--- config.mk ---
export PLATFORM = asap7
export DESIGN_NAME = scan_mux
export DESIGN_NICKNAME = d
export VERILOG_FILES = /design/src/rtl/scan_mux.sv
export SDC_FILE = /design/constraint.sdc
export NUM_CORES = 1
export LEC_CHECK = 0
export ABC_AREA = 1
export BUFFER_PORTS_ARGS = -buffer_cell BUFx2_ASAP7_75t_R
export CAP_MARGIN = 20
export CELL_PAD_IN_SITES_DETAIL_PLACEMENT = 0
export CELL_PAD_IN_SITES_GLOBAL_PLACEMENT = 2
export CORE_UTILIZATION = 34
export CORNER = BC
export DETAILED_ROUTE_END_ITERATION = 8
export GPL_TIMING_DRIVEN = 0
export PLACE_DENSITY = 0.94
export SLEW_MARGIN = 15
export SYNTH_ARGS = -nofsm -noshare
export SYNTH_HDL_FRONTEND = slang
export SYNTH_SLANG_ARGS = --single-unit
--- constraint.sdc ---
# times in ps, capacitances in fF
create_clock -name clk -period 260 [get_ports clk]
set_input_delay 0 -clock clk [delete_from_list [all_inputs] [get_ports clk]]
set_output_delay 0 -clock clk [all_outputs]
set_load 5 [all_outputs]
--- src/rtl/scan_mux.sv ---
// N:1 mux with a registered output and a built-in channel scanner.
// A manual mode selects a channel directly; a scan mode steps a pointer through 0..min(last_ch,N-1).
module scan_mux #(
  parameter int W  = 1,
  parameter int N  = 8,
  parameter int SW = $clog2(N)
) (
  input  logic            clk,
  input  logic            rst_n,
  input  logic            en,
  input  logic            mode,
  input  logic [SW-1:0]   sel_in,
  input  logic [SW-1:0]   last_ch,
  input  logic [N*W-1:0]  I,
  output logic [W-1:0]    Y,
  output logic [SW-1:0]   y_ch,
  output logic            y_valid,
  output logic            sel_err,
  output logic            wrap
);

  // One extra bit so range checks stay meaningful when N is a power of two
  localparam logic [SW:0] NCH   = (SW+1)'(N);
  localparam logic [SW:0] MAXCH = (SW+1)'(N-1);

  logic [W-1:0]  y_q, y_d;
  logic [SW-1:0] ych_q, ych_d;
  logic [SW-1:0] ptr_q, ptr_d;
  logic          vld_q, vld_d;
  logic          err_q, err_d;
  logic          wrap_q, wrap_d;

  logic [SW-1:0] lim, idx;
  logic          in_range;
  logic [W-1:0]  sel_data;

  always_comb begin
    lim = ({1'b0, last_ch} > MAXCH) ? MAXCH[SW-1:0] : last_ch;
    idx = mode ? ptr_q : sel_in;
    in_range = ({1'b0, idx} < NCH);
  end

  // Decoded AND-OR selection; an out-of-range index matches no channel and yields 0
  always_comb begin
    sel_data = '0;
    for (int k = 0; k < N; k++) begin
      if ({1'b0, idx} == (SW+1)'(k)) sel_data = I[k*W +: W];
    end
  end

  always_comb begin
    y_d    = y_q;
    ych_d  = ych_q;
    ptr_d  = ptr_q;
    vld_d  = 1'b0;
    err_d  = 1'b0;
    wrap_d = 1'b0;
    if (en) begin
      y_d   = in_range ? sel_data : '0;
      ych_d = idx;
      vld_d = in_range;
      err_d = ~in_range;
      if (mode) begin
        // >= rather than == so a last_ch lowered below ptr still wraps at once
        wrap_d = (ptr_q >= lim);
        ptr_d  = wrap_d ? '0 : ptr_q + SW'(1);
      end else begin
        ptr_d = '0;
      end
    end
  end

  always_ff @(posedge clk or negedge rst_n) begin
    if (!rst_n) begin
      y_q    <= '0;
      ych_q  <= '0;
      ptr_q  <= '0;
      vld_q  <= 1'b0;
      err_q  <= 1'b0;
      wrap_q <= 1'b0;
    end else begin
      y_q    <= y_d;
      ych_q  <= ych_d;
      ptr_q  <= ptr_d;
      vld_q  <= vld_d;
      err_q  <= err_d;
      wrap_q <= wrap_d;
    end
  end

  assign Y       = y_q;
  assign y_ch    = ych_q;
  assign y_valid = vld_q;
  assign sel_err = err_q;
  assign wrap    = wrap_q;

endmodule

After elaboration in Yosys (flattened, before gate mapping). Index checks and enable logic that the tools add are counted.

Bits in registers: 9. Bits in latches: 0. Bits in writable memories: 0. Bits in read-only memories: 0. Bits of input ports: 18. Output and inout bits: 7. Logic and storage cells: 29. Memories: 0.

Add/subtract/negate cells: 1. $mul: 0. Div/mod/pow operators: 0. Magnitude comparators: 1. Eq/ne operators: 7. Shift operators: 0. Mux-type cells: 14. Bitwise gates (word level): 0. Reduce and logical (&&, ||, !) cells: 1.

Operators with widths (count): 3-bit == test (second input constant) (4); 1-bit 2-to-1 mux (11); 3-bit 2-to-1 mux (3); 3-bit by 2-bit == test with 1-bit output (second input constant) (2); 3-bit by 1-bit adder with 3-bit output (second input constant) (1); 3-bit by 1-bit == test with 1-bit output (second input constant) (1); 3-bit greater-or-equal comparator (1); 3-bit logical NOT (1).

Depth between registers and ports, before layout. Gate-level depths: netlist of the first run.

Depth after elaboration: 10. Mapped depth: 7. Mapped depth without buffers: 6.

Least setup slack after synthesis of the first run. OpenSTA, ideal clock, no wires.

Kind: register -> register. Start point: register ptr_q[2]. End point: register ptr_q[0]. Data arrival time: 125.4 ps. Data required time: 253.2 ps. Slack: 127.8 ps. Cell stages (with the launch flop): 5. Period minus slack after synthesis: 132.2 ps. Path through: DFFASRHQNx1 -> OA22x2 -> AO21x1 -> NAND2x1 -> AOI21x1.

Cells in the longest elaborated chain, start to end: 3.

Ends and longest elaborated chain: start: declaration (line 28) `logic [SW-1:0] ptr_q, ptr_d;`; start signal: assignment (line 84) `ptr_q <= ptr_d;`; 3-bit greater-or-equal comparator (line 65) `wrap_d = (ptr_q >= lim);`; 3-bit 2-to-1 mux (line 66) `ptr_d = wrap_d ? '0 : ptr_q + SW'(1);`; 3-bit 2-to-1 mux (line 63) `if (mode) begin`.

Every way passes these cells. A chain may end at the register's enable or synchronous reset.

Worst setup path in the final report of the first run.
Start point: register ptr_q[2]. End point: register y_q (netlist: Y).

Cells in the longest elaborated chain, start to end: 10. Elaborated cells between the ends (all ways): 17.

Ends and longest elaborated chain: 3-bit 2-to-1 mux (*) (line 39) `idx = mode ? ptr_q : sel_in;`; 3-bit logical NOT (line 47) `if ({1'b0, idx} == (SW+1)'(k)) sel_data = I[k*W +: W];`; 1-bit 2-to-1 mux (7 in series) (line 47); 1-bit 2-to-1 mux (*) (line 47); end signal: assignment (line 82) `y_q <= y_d;`; end: declaration (line 26) `logic [W-1:0] y_q, y_d;`.

Every way passes the cells marked *; elsewhere a longest branch is shown, timed or not.

==> results of run 1 <==
final cells by class:
class | count | share of cell area, %
Buffer | 3 | 2.91
Clock buffer | 4 | 2.08
Inverter | 13 | 4.47
Multi-Input combinational cell | 45 | 38.0
Sequential cell | 9 | 24.3
Tap cell | 38 | 7.91
Tie cell | 10 | 3.12
Timing Repair Buffer | 33 | 17.2
worst max-delay path: cells and delay by family, from the launching register on:
kind,cells,cell delay [ps]
and+or+nand+nor,2,32
AOI/OAI and AO/OA,3,23
buffers and inverters,3,43
DFF,1,60
flip-flops by register name, indices dropped and copies added, names as in the netlist:
name,flops
ptr_q,3
y_ch,3
Y,1
wrap,1
y_valid,1
power breakdown:
group          switching, W  internal [W]  total [W]
sequential        0.0000107     0.0000557  0.0000664
combinational     0.0000535     0.0000455  0.0000990
clock             0.0000170     0.0000203  0.0000374
total             0.0000812      0.000122   0.000203
cells in the final DEF, fill, tap and decap left out:
cell	n
NOR2x2	5
NOR2x1	1
AND2x2	2
AO21x1	4
TIEHIx1	9
AO22x1	1
AND2x4	1
TIELOx1	1
INVx3	2
BUFx2	39
AOI21x1	7
OA21x2	1
OAI21x1	12
NOR3x1	1
XOR2x2	2
DFFASRHQNx1	9
INVx1	11
NAND3x1	1
AND3x1	1
NAND2x2	1
NAND2x1	3
BUFx12f	1
AO21x2	1
OA22x2	1
timing repair:
action	CTS	global route
endpoints found under the setup margin	0	0
setup buffers	0	0
endpoints found under the hold margin	15	0
hold buffers	11	0
layer usage:
layer	track usage [%]	share of wire, %	up-vias
M1	-	-	309
M2	9.38	32	361
M3	9.31	48	40
M4	2.71	12	12
M5	1.47	6.3	0
M6	0	0	0
M7	0	0	-
cells by family (layout without fill, tap and decap cells):
| group | Yosys count | after routing |
|---|---|---|
| AO/OA/AOI/OAI | 27 | 27 |
| other | 2 | 10 |
| XOR/XNOR | 2 | 2 |
| flip-flops | 9 | 9 |
| buffers and inverters | 16 | 53 |
| AND/OR/NAND/NOR | 16 | 16 |
metrics by stage:
stage / std cells / util (%) / instance area [µm²] / total power [W] / hold slack (ps)
3_5_place_dp: 140 / 47.1 / 12.9 / 0.000161 / 4.42
5_1_grt: 155 / 51.1 / 14.0 / 0.000211 / 3.82
2_1_floorplan: 80 / - / 10.2 / 0.000142 / -16.9
6_report: 155 / 51.1 / 14.0 / 0.000203 / 3.29
3_3_place_gp: 140 / 47.1 / 12.9 / 0.000160 / 4.44
4_1_cts: 155 / 51.1 / 14.0 / 0.000204 / 2.80
worst paths after layout:
check | startpoint | end | slack (ps) | cells after the start
setup reg to reg | ptr_q[2]$_DFFE_PN0P_ | Y$_DFFE_PN0P_ | 87 | 8
min in group clk | mode | wrap$_DFF_PN0_ | 4 | 4
hold reg to reg | y_ch[1]$_DFFE_PN0P_ | y_ch[1]$_DFFE_PN0P_ | 47 | 2
hold / removal | rst_n | y_ch[2]$_DFFE_PN0P_ | 3 | 4
max in group asynchronous | rst_n | ptr_q[0]$_DFFE_PN0P_ | 244 | 4
setup / recovery | ptr_q[2]$_DFFE_PN0P_ | Y$_DFFE_PN0P_ | 87 | 8
==> impl_results.md, run 1 <==
- CTS buffer count: 3
- IO Count: 25
- Xor/xnor share of the synthesized area: under 10%
- Minimum clock period: roughly 170 ps
- Largest net degree at the start of global routing: 11
- Die width: about 7.4 µm
- Worst setup margin: ~87 ps
- Vias in the first global route: between 700 and 800
- Leakage Power: 6.63 nW
- Die height: between 7 and 8 µm
- Initial Util: between 30% and 40%
- Post-CTS sizing: 0
- Antenna Cells: 0
- CP max stage delay: between 50 and 60 ps
- 1st-pass router iterations: 2
- Pwr dens: 14500 nW/µm²
- Status: completed
- CP cell instances: AND2x4 > OAI21x1 > AOI21x1 > BUFx2 > OAI21x1 > BUFx2 > NAND3x1 > BUFx2
- Area contributors post-synth: DFFASRHQNx1 (35%), OAI21x1 (14%), AOI21x1 (8.3%), NOR2x2 (7.4%), INVx1 (4.9%)
- Die area: between 50 and 60 µm²
- Compound-Gate Fraction of Synth Area: between 30% and 40%
- Worst path required time: 275 ps
- Slowest cell on crit path: DFFASRHQNx1
- Peak VDD IR: ~7 mV
- All-Layer GR Usage: around 4.7%
- Tightest Pin Transition: just under 50 ps
- Slew headroom: between 80% and 90%
- Vias per cell: approximately 4.7
- Core area: approximately 27 µm²
- Crit end category: flip-flop
- Hpwl dp: ~140 µm
- Distinct cells, synth: 24
- First DRT Iteration DRCs: 9
- Fraction of registers with async set/reset: 100%
- Worst min path class: input pin to asynchronous set/reset pin
- Sequential fraction of the synthesis area: about 35%
- Mapped cell area: about 10 µm²
- PortBufs: 22
- Syn_area_per_cell: between 0.1 and 0.15 µm²
- Final WL: around 180 µm
- Yosys warning count: 1
- Worst-path fanout max: 5
- Register cell area after layout: 3.41 µm²
- Grt ovf: 0
- Global-route wire length before repair: 312 µm
- Root buf cell: BUFx2
- WL M2: 57 µm
- Share of layout cells above drive strength 1: a little under half
- Sink Count: 9
- Setup TNS: 0 ps
- Htree depth: 1
- Data arrival, critical path: between 150 and 200 ps
- Post-synth top area cell: DFFASRHQNx1
- DRC violations left: 0
- Most common cell in the netlist: OAI21x1
- Most used DFF post-synth: DFFASRHQNx1
- Main combinational cell family by area after synthesis: compound AO/OA/AOI/OAI gates
- Routed vias: 722
- Post-synth top area share: around 35%
- WL per Instance: roughly 1.1 µm
- TritonCTS clock tree: built
- Max Clk Rate: slightly below 6000 MHz
- Max-slew violation count: 0
- Endpoints failing setup: 0
- Routed M3 length: about 85 µm
- GPL Wtd Cong: 0.463
- Layout Nets: around 140
- Wire length on M4: 21 µm
- Clock slew at reported path FFs: about 13 ps
- Max-Cap Viols: 0
- Adder-Cell Fraction of Synth Area: 0%
- Crit start category: flip-flop
- Worst Skew: ~0.82 ps
- Number of placement rows: 19
- Mapped Cells: a little over 70
- Critical path class: flip-flop to flip-flop
- Worst skew pair latency: around 28 ps
- Area Overhead vs Synth: 42.2%
- Post-DRT Antenna Nets: 0
- Post-synthesis sequential element count: 9
- Area taken by multi-input logic gates: 5.32 µm²
- Hold Vio Cnt, Final: 0
- Number of fill cells: about 170
- RSZ-0062 raised after global routing: no
- Tcrit/Tclk final: between 60% and 70%
- Most used cell, CP: BUFx2
- Clock buffer depth: 2
- Most instantiated cells after synthesis: OAI21x1 (12), INVx1 (11), DFFASRHQNx1 (9), AOI21x1 (7), NOR2x2 (5)
- DP Worst Slack: between 100 and 150 ps
- Simple-gate portion of the synthesized area: approximately a fifth
Power figures use the tool's default switching activity.
==> run 2, diff against run 1 <==
--- a/config.mk
+++ b/config.mk
@@ -10,11 +10,11 @@
 export CAP_MARGIN = 20
 export CELL_PAD_IN_SITES_DETAIL_PLACEMENT = 0
 export CELL_PAD_IN_SITES_GLOBAL_PLACEMENT = 2
-export CORE_UTILIZATION = 34
+export CORE_UTILIZATION = 31
 export CORNER = BC
 export DETAILED_ROUTE_END_ITERATION = 8
 export GPL_TIMING_DRIVEN = 0
-export PLACE_DENSITY = 0.94
+export PLACE_DENSITY = 0.88
 export SLEW_MARGIN = 15
 export SYNTH_ARGS = -nofsm -noshare
 export SYNTH_HDL_FRONTEND = slang
==> constraint.sdc (replaced) <==
# times in ps, capacitances in fF
create_clock -name clk -period 160 [get_ports clk]
set_input_delay 0 -clock clk [delete_from_list [all_inputs] [get_ports clk]]
set_output_delay 0 -clock clk [all_outputs]
set_load 5 [all_outputs]
==> impl_results.md, run 2 (synthesized netlist as in run 1, its figures left out) <==
- Status: completed
- Antenna Cells: 0 (unchanged)
- Tcrit/Tclk final: 95.5% (+29 points)
- Root buf cell: BUFx2
- Final WL: 173 µm (-1.7%)
- GPL Wtd Cong: 0.457 (-1.3%)
- Worst path required time: 174 ps (-101 ps)
- Leakage Power: 6.77 nW (+2.2%)
- Area Overhead vs Synth: 45.7%
- Worst Skew: 1.48 ps (+0.660 ps)
- Fin area: 14.4 µm² (+2.5%)
- 1st-pass router iterations: 2 (unchanged)
- Minimum clock period: 153 ps (-19.9 ps)
- Final core utilization: 47.8% (-3.3 points)
- Initial Util: 32.8% (-3.1 points)
- Max-slew violation count: 0 (unchanged)
- Largest net degree at the start of global routing: 11 (unchanged)
- Critical path class: flip-flop to flip-flop
- Grt ovf: 0 (unchanged)
- Placed cell areas: 13.0 µm² (+0.45%)
- Max Clk Rate: 6540 MHz (+13%)
- Vias per cell: 4.60 (-1.3%)
- Layout Nets: 140 (+2.9%)
- CTS buffer count: 3 (unchanged)
- Die height: 7.64 µm (+3.4%)
- Number of placement rows: 20 (+1)
- Post-DRT Antenna Nets: 0 (unchanged)
- Reg2Reg Depth: 6 (-2)
- Die width: 7.64 µm (+3.4%)
- Core area: 30.0 µm² (+9.5%)
- DRC violations left: 0 (unchanged)
- WL per Instance: 1.07 µm (-5.4%)
- Crit end category: flip-flop
- Max-Cap Viols: 0 (unchanged)
- Setup TNS: 0 ps (unchanged)
- Post-CTS Setup Inserts: 0 (unchanged)
- First DRT Iteration DRCs: 24 (+15)
- Tightest Pin Transition: 48.1 ps (-0.559 ps)
- IO Count: 25 (unchanged)
- Worst-path fanout max: 5 (unchanged)
- Worst setup margin: 7.20 ps (-80.1 ps)
- TritonCTS clock tree: built
- All-Layer GR Usage: 4.14% (-0.53 points)
- Global-route wire length before repair: 316 µm (+1.3%)
- Data arrival, critical path: 167 ps (-21 ps)
- Most common cell after layout, fill and taps aside: BUFx2
- Die area: 58.3 µm² (+7.0%)
- Share of layout cells above drive strength 1: 49.6% (+1.7 points)
- Most frequent cells in the layout: BUFx2 (43), OAI21x1 (12), INVx1 (11)
- Worst skew pair latency: 28 ps (about the same)
- Total power: 0.000332 W (+64%)
- PortBufs: 22 (unchanged)
- Worst min path class: input pin to asynchronous set/reset pin
- Sink Count: 9 (unchanged)
- Peak VDD IR: 8.01 mV (+16%)
- Endpoints failing setup: 0 (unchanged)
- Routed vias: 740 (+2.5%)
- Pwr dens: 23100 nW/µm² (+60%)
- RSZ-0062 raised after global routing: no
- DP Worst Slack: 20.4 ps (-99.6 ps)
- Htree depth: 1 (unchanged)
- Clock buffer depth: 2 (unchanged)
- Slew headroom: 85.0% (+0.17 points)
- Clock slew at reported path FFs: 13 ps (about the same)
- Crit start category: flip-flop
- Hpwl dp: 147 µm (+1.8%)
- Hold Vio Cnt, Final: 0 (unchanged)
- Vias in the first global route: 778 (+4.4%)
## run 2: changes by cell type in the layout (fill, tap and decap cells not counted), sizes merged
cell / previous run / this run
BUF: 40 / 44
## run 2: what timing repair did
action                    CTS  global route
resized for setup           0             0
hold endpoints to repair   15             0
hold buffers               15             0
## run 2: through the flow
stage | instances | hold slack [ps]
floorplan | 80 | -16.9
global placement | 142 | 4.67
detailed placement | 142 | 4.71
CTS | 161 | 3.01
global route | 161 | 4.13
finish | 161 | 3.07
## run 2: worst max-delay path: stages, from the launching register on
cell         delay, ps
DFFASRHQNx1         59
AND2x4              25
OAI21x1              9
AOI21x1              8
BUFx2               16
OAI21x1              8
NAND3x1             11
## run 2: layout make-up
class	instances	area, µm²
fillers	175	15.7
multi-input cells	45	5.32
inverters	13	0.627
flip-flops and latches	9	3.41
repair buffers	37	2.70
plain buffers	3	0.408
tie cells	10	0.437
well taps	40	1.17
clock buffers	4	0.292
## run 2: report_power, final
part           internal [W]  leakage, nW  switching (W)
sequential        0.0000904         1.01      0.0000170
combinational     0.0000755         5.59      0.0000874
clock             0.0000330        0.174      0.0000282
total              0.000199         6.77       0.000133
## run 2: worst paths after layout
| path | startpoint | end | slack [ps] |
|---|---|---|---|
| min in group clk | mode | wrap$_DFF_PN0_ | 4 |
| worst max register to register | ptr_q[2]$_DFFE_PN0P_ | Y$_DFFE_PN0P_ | 7 |
| worst min-delay path | rst_n | y_ch[0]$_DFFE_PN0P_ | 3 |
| worst max-delay path | ptr_q[2]$_DFFE_PN0P_ | Y$_DFFE_PN0P_ | 7 |
| max in group asynchronous | rst_n | ptr_q[1]$_DFFE_PN0P_ | 145 |
| worst min register to register | y_ch[1]$_DFFE_PN0P_ | y_ch[1]$_DFFE_PN0P_ | 47 |
## run 2: layer usage
metal / track usage (%) / vias up / wire, µm
M1: - / 317 / -
M2: 8.93 / 377 / 67
M3: 7.71 / 34 / 79
M4: 2.12 / 12 / 15
M5: 1.66 / 0 / 10
M6: 0 / 0 / 0
M7: 0 / - / 0
==> run 3, diff against run 2 <==
--- a/config.mk
+++ b/config.mk
@@ -10,11 +10,11 @@
 export CAP_MARGIN = 20
 export CELL_PAD_IN_SITES_DETAIL_PLACEMENT = 0
 export CELL_PAD_IN_SITES_GLOBAL_PLACEMENT = 2
-export CORE_UTILIZATION = 31
+export CORE_UTILIZATION = 28
 export CORNER = BC
 export DETAILED_ROUTE_END_ITERATION = 8
 export GPL_TIMING_DRIVEN = 0
-export PLACE_DENSITY = 0.88
+export PLACE_DENSITY = 0.85
 export SLEW_MARGIN = 15
 export SYNTH_ARGS = -nofsm -noshare
 export SYNTH_HDL_FRONTEND = slang
==> constraint.sdc (replaced) <==
# times in ps, capacitances in fF
create_clock -name clk -period 130 [get_ports clk]
set_input_delay 0 -clock clk [delete_from_list [all_inputs] [get_ports clk]]
set_output_delay 0 -clock clk [all_outputs]
set_load 5 [all_outputs]
==> impl_results.md, run 3 (synthesized netlist as in run 1, its figures left out) <==
- Die width: 7.93 µm (+3.8%)
- Minimum clock period: 137 ps (-16.1 ps)
- PortBufs: 22 (unchanged)
- Tightest Pin Transition: 44.7 ps (-3.46 ps)
- DP Worst Slack: -9.37 ps (-29.7 ps)
- Worst Skew: 0.715 ps (-0.761 ps)
- Worst skew pair latency: 28 ps (about the same)
- Final core utilization: 44.7% (-3.1 points)
- Crit start category: flip-flop
- RSZ-0062 raised after global routing: yes
- Failing checks: setup timing
- GPL Wtd Cong: 0.474 (+3.8%)
- Global-route wire length before repair: 304 µm (-3.8%)
- Tcrit/Tclk final: 105% (+9.6 points)
- Status: finished, violations left
- Number of placement rows: 21 (+5.0%)
- Hold Vio Cnt, Final: 0 (unchanged)
- Endpoints failing setup: 4 (+4)
- Vias in the first global route: 764 (-1.8%)
- Setup TNS: -17.5 ps (-17.5 ps)
- Fin area: 14.9 µm² (+3.9%)
- Core area: 33.4 µm² (+11%)
- Htree depth: 1 (unchanged)
- Slowest cell on crit path: DFFASRHQNx1
- CP cell instances: INVx1 > AND3x1 > XOR2x2 > AOI21x1
- Layout Nets: 143 (+2.1%)
- Worst-path fanout max: 4 (-1)
- Area taken by multi-input logic gates: 5.39 µm² (+1.4%)
- Pwr dens: 31300 nW/µm² (+36%)
- Peak VDD IR: 15.4 mV (+93%)
- Post-DRT Antenna Nets: 0 (unchanged)
- Initial Util: 29.5% (-3.3 points)
- Die height: 7.93 µm (+3.8%)
- WL per Instance: 1.09 µm (+1.5%)
- All-Layer GR Usage: 3.86% (-0.28 points)
- Number of fill cells: 173 (-1.1%)
- Critical path class: flip-flop to flip-flop
- Wire length on M4: 20 µm (+33%)
- Final WL: 181 µm (+4.6%)
- TritonCTS clock tree: built
- Worst setup margin: -6.68 ps (-13.9 ps)
- Area Overhead vs Synth: 51.3%
- Share of layout cells above drive strength 1: 52.4% (+2.8 points)
- CP max stage delay: 55 ps (-4 ps)
- Die area: 62.9 µm² (+7.8%)
- R2R Setup Slk: -7 ps (-14 ps)
- Register cell area after layout: 3.41 µm² (unchanged)
- Max-Cap Viols: 0 (unchanged)
- 1st-pass router iterations: 2 (unchanged)
- First DRT Iteration DRCs: 26 (+8.3%)
- CTS buffer count: 3 (unchanged)
- IO Count: 25 (unchanged)
- Crit end category: flip-flop
- Hpwl dp: 150 µm (+1.6%)
- Grt ovf: 0 (unchanged)
- Sink Count: 9 (unchanged)
- Slew headroom: 86.0% (+1.1 points)
- Vias per cell: 4.60 (about the same)
- Clock slew at reported path FFs: 14 ps (+2 ps)
- Placed cell areas: 13.0 µm² (+0.45%)
- DRC violations left: 0 (unchanged)
- Most frequent cells in the layout: BUFx2 (42), OAI21x1 (12), INVx1 (11)
- Most common cell after layout, fill and taps aside: BUFx2
- Max-slew violation count: 0 (unchanged)
- Largest net degree at the start of global routing: 11 (unchanged)
- Root buf cell: BUFx2
- Max Clk Rate: 7320 MHz (+12%)
- Leakage Power: 7.38 nW (+8.9%)
- Data arrival, critical path: 153 ps (-14 ps)
- Clock buffer depth: 2 (unchanged)
- WL M2: 69 µm (+3.0%)
- Worst path required time: 146 ps (-28 ps)
- Routed vias: 763 (+3.1%)
- Routed M3 length: 79 µm (unchanged)
- Antenna Cells: 0 (unchanged)
- Worst min path class: input pin to asynchronous set/reset pin
## run 3: changes by cell type in the layout (fill, tap and decap cells not counted)
cell	before	now
BUFx3	0	3
NAND2x1	3	2
NAND2x2	1	2
BUFx2	43	42
AO21x1	4	3
AO21x2	1	2
BUFx12	0	1
## run 3: path summary, 6_finish.rpt
check                                          start                    to  cells past startpoint
worst min-delay path                           rst_n        wrap$_DFF_PN0_                      4
min in group clk                                mode   y_ch[2]$_DFFE_PN0P_                      4
worst max register to register  ptr_q[0]$_DFFE_PN0P_  ptr_q[2]$_DFFE_PN0P_                      4
worst max-delay path            ptr_q[0]$_DFFE_PN0P_  ptr_q[2]$_DFFE_PN0P_                      4
worst min register to register   y_ch[1]$_DFFE_PN0P_   y_ch[1]$_DFFE_PN0P_                      2
max in group asynchronous                      rst_n  ptr_q[2]$_DFFE_PN0P_                      4
## run 3: stage by stage
step	total power [W]	hold slack (ps)	instances
2_1_floorplan	0.000284	-16.9	80
3_3_place_gp	0.000321	4.55	144
3_5_place_dp	0.000323	4.76	144
4_1_cts	0.000459	1.48	164
5_1_grt	0.000482	1.45	166
6_report	0.000467	1.60	166
## run 3: area by class of cell
class,count,share of cell area (%)
multi-input combinational,45,36.2
sequential,9,22.9
timing repair buffer,40,19.8
tap,42,8.21
inverter,13,4.20
clock buffer,4,3.03
tie,10,2.93
buffer,3,2.74
## run 3: power by group
part | internal (W) | switching, W
Combinational | 0.000102 | 0.000112
Sequential | 0.000111 | 0.0000207
Clock | 0.0000823 | 0.0000393
## run 3: timing repair
action | 4_1_cts | 5_1_grt
gates resized for setup | 1 | 1
hold buffers | 15 | 0
hold endpoints to repair | 15 | 0
setup endpoints to repair | 4 | 4
pin swaps | 6 | 0
setup buffers | 1 | 2
## run 3: critical path: cells and delay by family, from the launching register on
kind	cells	cell delay [ps]
buffers and inverters	1	15
XOR/XNOR	1	22
AND/OR/NAND/NOR	1	23
AO/OA/AOI/OAI	1	8
flip-flops	1	55
## run 3: per-layer routing
layer | global-route usage [%] | share of wire, %
M6 | 0 | 0
M5 | 2.29 | 6.6
M7 | 0 | 0
M2 | 7.67 | 38
M3 | 7.24 | 44
M4 | 1.93 | 11
